File: config.mk
export PLATFORM = ihp-sg13g2
export DESIGN_NAME = rsa_edge_feeder
export DESIGN_NICKNAME = d
export VERILOG_FILES = /design/src/rtl/rsa_edge_feeder.sv
export SDC_FILE = /design/constraint.sdc
export NUM_CORES = 2
export LEC_CHECK = 0
export ABC_CLOCK_PERIOD_IN_PS = 1800
export BUFFER_PORTS_ARGS = -buffer_cell sg13g2_buf_2
export CORE_AREA = 18 18 609 730
export DETAILED_ROUTE_END_ITERATION = 12
export DIE_AREA = 0 0 627 748
export MAX_ROUTING_LAYER = Metal4
export SETUP_SLACK_MARGIN = 0.3
export SLEW_MARGIN = 5
export SYNTH_ARGS = -nofsm -noshare
export SYNTH_HDL_FRONTEND = slang
export SYNTH_SLANG_ARGS = --single-unit
File: constraint.sdc
create_clock -name clk -period 1.8 [get_ports clk]
set_clock_uncertainty 0.05 [all_clocks]
set_input_delay 0.09 -clock clk [delete_from_list [all_inputs] [get_ports clk]]
set_output_delay 0.09 -clock clk [all_outputs]
set_load 0.005 [all_outputs]
File: src/rtl/rsa_edge_feeder.sv
// rsa_edge_feeder
//   Transmit side of the PE_MAC systolic edge. One job of k_len operand
//   beats is buffered, then streamed to the array edge without any bubble.
//   Each lane is skewed by its index, and PE_mode is held for the whole job.
//
// Ports
//   clk, sys_rst_n         clock, asynchronous active-low reset
//   start, k_len, mode_in  job request (sampled in IDLE only)
//   in_valid, in_ready     operand beat handshake
//   in_h, in_v             operand beat: ROW h lanes, COL v lanes
//   PE_mode                mode broadcast to every PE, held for the job
//   h_data_out             per-row edge data, lane r delayed r cycles
//   v_data_out             per-column edge data, lane c delayed c cycles
//   cal_en_out             per-column cal_en, lane c delayed c cycles
//   cal_done_out           per-column cal_done, lane c delayed c cycles
//   busy                   high in every state except IDLE
//   done                   1-cycle pulse once the results have drained
//   err                    1-cycle pulse when a start is rejected
module rsa_edge_feeder #(
  parameter int RSA_DW = 16,
  parameter int ROW    = 4,
  parameter int COL    = 4,
  parameter int K_MAX  = 16,
  parameter int KW     = 5
) (
  input  logic                  clk,
  input  logic                  sys_rst_n,
  input  logic                  start,
  input  logic [KW-1:0]         k_len,
  input  logic [1:0]            mode_in,
  input  logic                  in_valid,
  output logic                  in_ready,
  input  logic [ROW*RSA_DW-1:0] in_h,
  input  logic [COL*RSA_DW-1:0] in_v,
  output logic [1:0]            PE_mode,
  output logic [ROW*RSA_DW-1:0] h_data_out,
  output logic [COL*RSA_DW-1:0] v_data_out,
  output logic [COL-1:0]        cal_en_out,
  output logic [COL-1:0]        cal_done_out,
  output logic                  busy,
  output logic                  done,
  output logic                  err
);

  localparam int AW      = (K_MAX > 1) ? $clog2(K_MAX) : 1;
  localparam int DRAIN_N = ROW + 2 * COL;
  localparam int DCW     = (DRAIN_N > 1) ? $clog2(DRAIN_N) : 1;

  typedef enum logic [1:0] {IDLE, FILL, STREAM, DRAIN} state_t;

  state_t              state;
  logic [KW-1:0]       k_reg;
  logic [KW-1:0]       wr_ptr;
  logic [KW-1:0]       rd_cnt;
  logic [DCW-1:0]      dcnt;

  logic [ROW*RSA_DW-1:0] buf_h [K_MAX];
  logic [COL*RSA_DW-1:0] buf_v [K_MAX];

  logic handshake;
  logic k_ok;

  assign handshake = in_valid & in_ready;
  assign k_ok      = (k_len != '0) && (k_len <= KW'(K_MAX));
  assign busy      = (state != IDLE);

  // Control FSM
  always_ff @(posedge clk or negedge sys_rst_n) begin
    if (!sys_rst_n) begin
      state    <= IDLE;
      k_reg    <= '0;
      wr_ptr   <= '0;
      rd_cnt   <= '0;
      dcnt     <= '0;
      in_ready <= 1'b0;
      PE_mode  <= 2'b00;
      done     <= 1'b0;
      err      <= 1'b0;
    end else begin
      done <= 1'b0;
      err  <= 1'b0;
      case (state)
        IDLE: begin
          if (start) begin
            if (k_ok) begin
              k_reg    <= k_len;
              PE_mode  <= mode_in;
              wr_ptr   <= '0;
              in_ready <= 1'b1;
              state    <= FILL;
            end else begin
              err <= 1'b1;
            end
          end
        end
        FILL: begin
          if (handshake) begin
            wr_ptr <= wr_ptr + KW'(1);
            if (wr_ptr == k_reg - KW'(1)) begin
              in_ready <= 1'b0;
              rd_cnt   <= '0;
              state    <= STREAM;
            end
          end
        end
        STREAM: begin
          // k_reg beats plus one cal_done cycle
          if (rd_cnt == k_reg) begin
            dcnt  <= '0;
            state <= DRAIN;
          end else begin
            rd_cnt <= rd_cnt + KW'(1);
          end
        end
        DRAIN: begin
          if (dcnt == DCW'(DRAIN_N - 1)) begin
            done  <= 1'b1;
            state <= IDLE;
          end else begin
            dcnt <= dcnt + DCW'(1);
          end
        end
        default: state <= IDLE;
      endcase
    end
  end

  // Operand buffer: data only, contents are don't-care until written
  always_ff @(posedge clk) begin
    if (state == FILL && handshake) begin
      buf_h[wr_ptr[AW-1:0]] <= in_h;
      buf_v[wr_ptr[AW-1:0]] <= in_v;
    end
  end

  // Stage p0: unskewed lane-0 values, zero outside STREAM so skew lines flush
  logic                  beat_p0;
  logic                  en_p0;
  logic                  dn_p0;
  logic [ROW*RSA_DW-1:0] h_p0;
  logic [COL*RSA_DW-1:0] v_p0;

  assign beat_p0 = (state == STREAM) && (rd_cnt < k_reg);
  assign en_p0   = beat_p0;
  assign dn_p0   = (state == STREAM) && (rd_cnt == k_reg);
  assign h_p0    = beat_p0 ? buf_h[rd_cnt[AW-1:0]] : '0;
  assign v_p0    = beat_p0 ? buf_v[rd_cnt[AW-1:0]] : '0;

  // Skew stages: row lane r sees stage p0 delayed r cycles
  for (genvar r = 0; r < ROW; r++) begin : g_h
    if (r == 0) begin : g_direct
      assign h_data_out[0 +: RSA_DW] = h_p0[0 +: RSA_DW];
    end else begin : g_skew
      logic [RSA_DW-1:0] sr [r];
      always_ff @(posedge clk or negedge sys_rst_n) begin
        if (!sys_rst_n) begin
          for (int j = 0; j < r; j++) sr[j] <= '0;
        end else begin
          sr[0] <= h_p0[r*RSA_DW +: RSA_DW];
          for (int j = 1; j < r; j++) sr[j] <= sr[j-1];
        end
      end
      assign h_data_out[r*RSA_DW +: RSA_DW] = sr[r-1];
    end
  end

  // Skew stages: column lane c carries {data, cal_en, cal_done} delayed c cycles
  for (genvar c = 0; c < COL; c++) begin : g_v
    if (c == 0) begin : g_direct
      assign v_data_out[0 +: RSA_DW] = v_p0[0 +: RSA_DW];
      assign cal_en_out[0]           = en_p0;
      assign cal_done_out[0]         = dn_p0;
    end else begin : g_skew
      logic [RSA_DW+1:0] sr [c];
      always_ff @(posedge clk or negedge sys_rst_n) begin
        if (!sys_rst_n) begin
          for (int j = 0; j < c; j++) sr[j] <= '0;
        end else begin
          sr[0] <= {v_p0[c*RSA_DW +: RSA_DW], en_p0, dn_p0};
          for (int j = 1; j < c; j++) sr[j] <= sr[j-1];
        end
      end
      assign v_data_out[c*RSA_DW +: RSA_DW] = sr[c-1][RSA_DW+1:2];
      assign cal_en_out[c]                  = sr[c-1][1];
      assign cal_done_out[c]                = sr[c-1][0];
    end
  end

endmodule

After elaboration in Yosys (flattened, before gate mapping):

Memory sizes are Yosys's and may differ from the RTL's.
Index checks and enable logic that the tools add are counted.

* bits in registers: 230
* bits in writable memories: 2048
* bits of input ports: 139
* output and inout port bits: 142
* logic and storage cells: 92
* memories kept: 2

* $add $sub $neg: 4
* magnitude comparators: 2
* eq/ne operators: 14
* muxes and demuxes: 32
* bitwise logic cells: 1
* reductions and logical operators: 16

Memories
* buf_h: depth 16, bits a word 64, rd ports 1, clocked after Yosys merged registers in 0, wr ports 1, line 57 `logic [ROW*RSA_DW-1:0] buf_h [K_MAX];`
* buf_v: depth 16, bits a word 64, rd ports 1, clocked after Yosys merged registers in 0, wr ports 1, line 58 `logic [COL*RSA_DW-1:0] buf_v [K_MAX];`

Operator list (number)
* 64-bit 2-to-1 mux: 2
* 5-bit 2-to-1 mux: 6
* 5-bit one-hot mux with 2 select lines: 2
* 2-bit inequality test (second input constant): 8
* 2-bit 2-to-1 mux: 6
* 1-bit 2-to-1 mux: 11
* 5-bit by 1-bit adder with 5-bit output (second input constant): 2
* 5-bit == test: 2
* 4-bit 2-to-1 mux: 2
* 2-bit one-hot mux with 4 select lines: 1
* 4-bit one-hot mux with 2 select lines: 1
* 4-bit AND reduction: 2
* 2-bit nonzero test: 4
* 3-bit AND reduction: 2
* 6-bit AND reduction: 1
* 5-bit less-or-equal comparator (second input constant): 1
* 5-bit < comparator: 1
* 5-bit AND reduction: 1
* 5-bit nonzero test: 1
* 5-bit by 1-bit subtractor with 5-bit output (second input constant): 1
* 4-bit by 1-bit adder with 4-bit output (second input constant): 1
* 2-bit == test (second input constant): 2
* 4-bit == test (second input constant): 1
* 1-bit logical AND: 4
* other kinds (4): 4

Longest topological paths before layout:

* depth after elaboration: 5
* depth in mapped cells: 11
* mapped depth without buffers: 5

Least setup slack after synthesis:

OpenSTA, ideal clock, no wires.

* path kind: flip-flop to output port
* start point: register rd_cnt[2]
* end point: output v_data_out[13]
* arrival: 1.263 ns
* required time: 1.660 ns
* setup slack: 0.397 ns
* cell stages (with the launch flop): 10
* buffers on the path: 5
* cell sequence: dfrbpq_1 -> buf_4 -> buf_4 -> buf_2 -> buf_2 -> mux4_1 -> mux4_1 -> inv_1 -> a21oi_1 -> buf_1

* longest elaborated chain between the ends: 3
* elaborated cells between the ends (all ways): 4
* classes of those cells: order compare: 1; mux: 1; reduce/logical: 1; memory: 1

RTL lines
* from (decl): line 54 `logic [KW-1:0] rd_cnt;`
* from (signal assigned): line 112 `rd_cnt <= rd_cnt + KW'(1);`
* 5-bit < comparator: line 143 `assign beat_p0 = (state == STREAM) && (rd_cnt < k_reg);`
* 1-bit logical AND: line 143
* 64-bit 2-to-1 mux *: line 147 `assign v_p0 = beat_p0 ? buf_v[rd_cnt[AW-1:0]] : '0;`
* to (decl): line 37 `output logic [COL*RSA_DW-1:0] v_data_out,`

Every way passes the cells marked *; elsewhere a longest branch is shown, timed or not.

Worst setup path after layout:

* start point: register rd_cnt[2]
* end point: register rd_cnt[1]

* longest elaborated chain between the ends: 3

RTL lines
* 5-bit == test: line 108 `if (rd_cnt == k_reg) begin`
* 2-bit inequality test (no line)
* 4-bit AND reduction (no line)

No other way between the ends.
A chain may end at the register's enable or synchronous reset.

==> results.md <==
* Run status: finished with violations
* Failing checks: setup timing
* RSZ-0062 raised after global routing: true
* Clock latency at the later pin of the worst-skew pair at between 0.4 and 0.5 ns
* Row count at between 150 and 200
* Clock Sinks at about 2300
* Type of the setup path with the least slack: flip-flop to flip-flop
* Count of final setup violators at 45
* Ports placed on the boundary at 281
* Number of global-route vias before repair at approximately 66000
* Slew headroom at 0.8424
* Yosys warning total at 1
* Number of standard cells in the layout, taps in and fillers out at approximately 9900
* Mean Syn Cell Area at roughly 29 µm²
* Die width at around 630 µm
* Family of cells with the greatest summed delay on the critical path: buffers and inverters
* Setup slack of the critical path after layout at -0.3134 ns
* Metal4 layer wire length in the routed design at 2.915 mm
* Leakage power figure at 13620 nW
* Count of final max-slew check failures at 0
* Maximum cell stage delay along the critical path at 0.24 ns
* TritonCTS clock tree: built
* Number of iterations in the first detailed-routing pass at 5
* Total Wirelength at about 380 mm
* H-tree Lvls at 6
* Final worst path period share at 1.174
* Largest net degree at the start of global routing at 9
* Buffers plus inverters on the worst setup path at 13
* Count of port buffers added during placement at between 200 and 300
* Worst min-delay path class: flip-flop to flip-flop
* Pins over their fanout limit at 0
* Total Die Area at about 470000 µm²
* Share of layout cells above drive strength 1 at 0.1474
* Inserted Clock Buffers at between 300 and 400
* Overall fraction of global-route tracks in use at 0.1378
* Vertical die dimension at approximately 750 µm
* Gp weighted congestion at roughly 0.60
* Total overflow reported by the global router at 0
* Number of nets in the layout at between 9000 and 10000
* First-pass GRT wire length at between 500 and 600 mm
* Cell-by-cell listing of the critical path: buf_2, buf_8, buf_16, buf_8, buf_8, buf_16, xor2_1, nand2b_2, buf_1, buf_1, buf_1, buf_1, buf_2, o21ai_1, buf_2, buf_2, a221oi_1
* Critical path endpoint category: flip-flop
* Avg Vias per Cell at just under 6
* Core ar. at 419600 µm²
* Power density relative to cell area at between 800 and 900 nW/µm²
* Max Root-Sink Buffers at 4
* Netlist Area Pre-Place at ~190000 µm²
* Detail Route Metal3 WL at 170.1 mm
* Post-detailed-placement half-perimeter wirelength at roughly 280 mm
* Grt Metal3 use at 0.1660
* Post-layout minimum cycle time at between 2 and 2.5 ns
* Metal2 usage at 0.2398
* Number of library cell types mapped by synthesis at 34
* Vias after detailed routing at 58740
* Routed wirelength normalized by instance count at between 30 and 40 µm
* Max FO, Critical Path at 7
* Part of the Yosys area used for sequential elements at 0.5929
* Antenna-violating nets left at 0
* Number of instances in the synthesized netlist at roughly 6500
* Top Usage Layer GRT: Metal2
* Area growth from synthesis to layout at 24.88%
* Count of unresolved DRC violations after routing at 0
* Commonest register cell after synthesis: sg13g2_dfrbpq_1
* Count of routing violations after the opening detailed-route iteration at between 2000 and 2500
* Starting Density at 0.4474
* Final Instance Area at between 200000 and 250000 µm²
* Maximum frequency from static timing analysis at roughly 0.47 GHz
* Placed cell count at around 9200
* Root Buffer: sg13g2_buf_16
* Well Taps at 0
* Worst-path clk slew at around 0.020 ns
* Count of max-cap constraint violations at 0
* Post-synthesis sequential element count at 2272
* Total negative slack at -4.668 ns
* Data arrival time of the critical path at 2.37 ns
* Standard cell area after detailed placement at roughly 210000 µm²
* Slew at the pin closest to its max-slew limit at slightly below 0.4 ns
* Worst hold slack across all endpoints at 0.1349 ns
* Final Hold Fails at 0
* Max rail drop VDD at between 0.02 and 0.025 V
* Routed Metal2 length at between 200 and 250 mm
* Highest-delay cell along the critical path: sg13g2_dfrbpq_2
* Grt Metal4 use at 0.0005870
* Critical path startpoint category: flip-flop
* Antenna violations before repair at 10
* Required time of the worst setup path at between 2 and 2.5 ns
==> kinds of logic (layout without fill, tap and decap cells) <==
group                     Yosys count  in the layout  share of synthesized area
AOI/OAI and AO/OA                 306            306                    0.01773
xor gates and xnor gates            7              7                  0.0005412
buffers and inverters             931           2227                    0.05868
DFF                              2272           2272                     0.5929
muxes                            2736           2736                     0.3182
other                               1           2054                 0.00003866
and+or+nand+nor                   248            248                    0.01189
==> metrics by stage <==
step / total power [W] / setup slack [ns] / util
CTS: 0.1963 / -0.3724 / 0.5490
global route: 0.2051 / -0.4734 / 0.5588
floorplan: 0.1340 / 0.3975 / -
detailed placement: 0.1464 / -0.07372 / 0.4939
global placement: 0.1452 / -0.09371 / 0.4939
finish: 0.1984 / -0.3134 / 0.5588
==> report_power, final <==
part / switching [W] / internal (W)
clock network: 0.0159 / 0.0317
registers: 0.00657 / 0.0945
logic: 0.0178 / 0.0320
==> worst register-to-register path: stages (launching register included) <==
cell and delay [ns]:
sg13g2_dfrbpq_2 0.24, sg13g2_buf_2 0.11, sg13g2_buf_8 0.08, sg13g2_buf_16 0.08
sg13g2_buf_8 0.07, sg13g2_buf_8 0.07, sg13g2_buf_16 0.07, sg13g2_xor2_1 0.10
sg13g2_nand2b_2 0.15, sg13g2_buf_1 0.08, sg13g2_buf_1 0.07, sg13g2_buf_1 0.07
sg13g2_buf_1 0.07, sg13g2_buf_2 0.09, sg13g2_o21ai_1 0.24, sg13g2_buf_2 0.18
sg13g2_buf_2 0.10, sg13g2_a221oi_1 0.06
==> layout by cell type (no fill, tap or decap), types with 5 or more instances in the layout <==
| cell type | n |
|---|---|
| sg13g2_a21oi_1 | 73 |
| sg13g2_a21oi_2 | 57 |
| sg13g2_a221oi_1 | 97 |
| sg13g2_a22oi_1 | 6 |
| sg13g2_and2_1 | 5 |
| sg13g2_antennanp | 6 |
| sg13g2_buf_1 | 651 |
| sg13g2_buf_16 | 523 |
| sg13g2_buf_2 | 492 |
| sg13g2_buf_4 | 112 |
| sg13g2_buf_8 | 211 |
| sg13g2_dfrbpq_1 | 2265 |
| sg13g2_dfrbpq_2 | 7 |
| sg13g2_dlygate4sd3_1 | 146 |
| sg13g2_inv_1 | 63 |
| sg13g2_inv_2 | 28 |
| sg13g2_mux2_1 | 2230 |
| sg13g2_mux4_1 | 506 |
| sg13g2_nand2_1 | 17 |
| sg13g2_nand2_2 | 5 |
| sg13g2_nand2b_1 | 99 |
| sg13g2_nand3_1 | 47 |
| sg13g2_nor2_1 | 30 |
| sg13g2_nor2_2 | 5 |
| sg13g2_nor2b_1 | 5 |
| sg13g2_nor3_1 | 7 |
| sg13g2_nor3_2 | 5 |
| sg13g2_o21ai_1 | 69 |
| sg13g2_tiehi | 2048 |
==> path summary, 6_finish.rpt <==
| check | start | end | slack (ns) | depth (start not counted) |
|---|---|---|---|---|
| max reg2reg | rd_cnt[2] | rd_cnt[1] | -0.31 | 17 |
| max in group asynchronous | sys_rst_n | g_h[3].g_skew.sr[28] | 0.93 | 4 |
| min in group asynchronous | sys_rst_n | h_data_out[56] | 0.25 | 2 |
| min reg2reg | g_h[3].g_skew.sr[39] | g_h[3].g_skew.sr[23] | 0.13 | 0 |
| max | rd_cnt[2] | rd_cnt[1] | -0.31 | 17 |
| min | g_h[3].g_skew.sr[39] | g_h[3].g_skew.sr[23] | 0.13 | 0 |
==> cell type report <==
cell class / instances / area, µm²
tie: 2048 / 14860
sequential: 2272 / 111300
fill: 20160 / 185100
antenna: 6 / 32.66
timing repair buffer: 1742 / 24070
clock buffer: 393 / 17830
inverter: 92 / 557.0
multi-input combinational: 3297 / 65780
==> synth_stat cells (all sizes together) (4+ instances only) <==
cell,count,area share
a21o,4,0.00027
a21oi,130,0.0063
a221oi,97,0.0075
a22oi,6,0.00035
and2,8,0.00039
buf,839,0.056
dfrbpq,2272,0.59
inv,92,0.0027
mux2,2230,0.22
mux4,506,0.10
nand2,22,0.00085
nand2b,100,0.0048
nand3,47,0.0023
nor2,35,0.0014
nor2b,6,0.00029
nor3,12,0.00070
nor4,4,0.00023
o21ai,69,0.0033
xor2,4,0.00031
==> per-layer routing <==
layer | vias to the layer above | share of wire
Metal1 | 30710 | -
Metal5 | - | 0
Metal4 | 0 | 0.0078
Metal3 | 437 | 0.45
Metal2 | 27590 | 0.54
==> repair_timing <==
action                                  CTS  global route
endpoints found under the hold margin  1730             2
hold buffers                            144             2
setup endpoints to repair              2151          1930
gates resized for setup                 296           356
setup buffers                            59            90
pin swaps                                45           101
(Power assumes the default switching activity.)
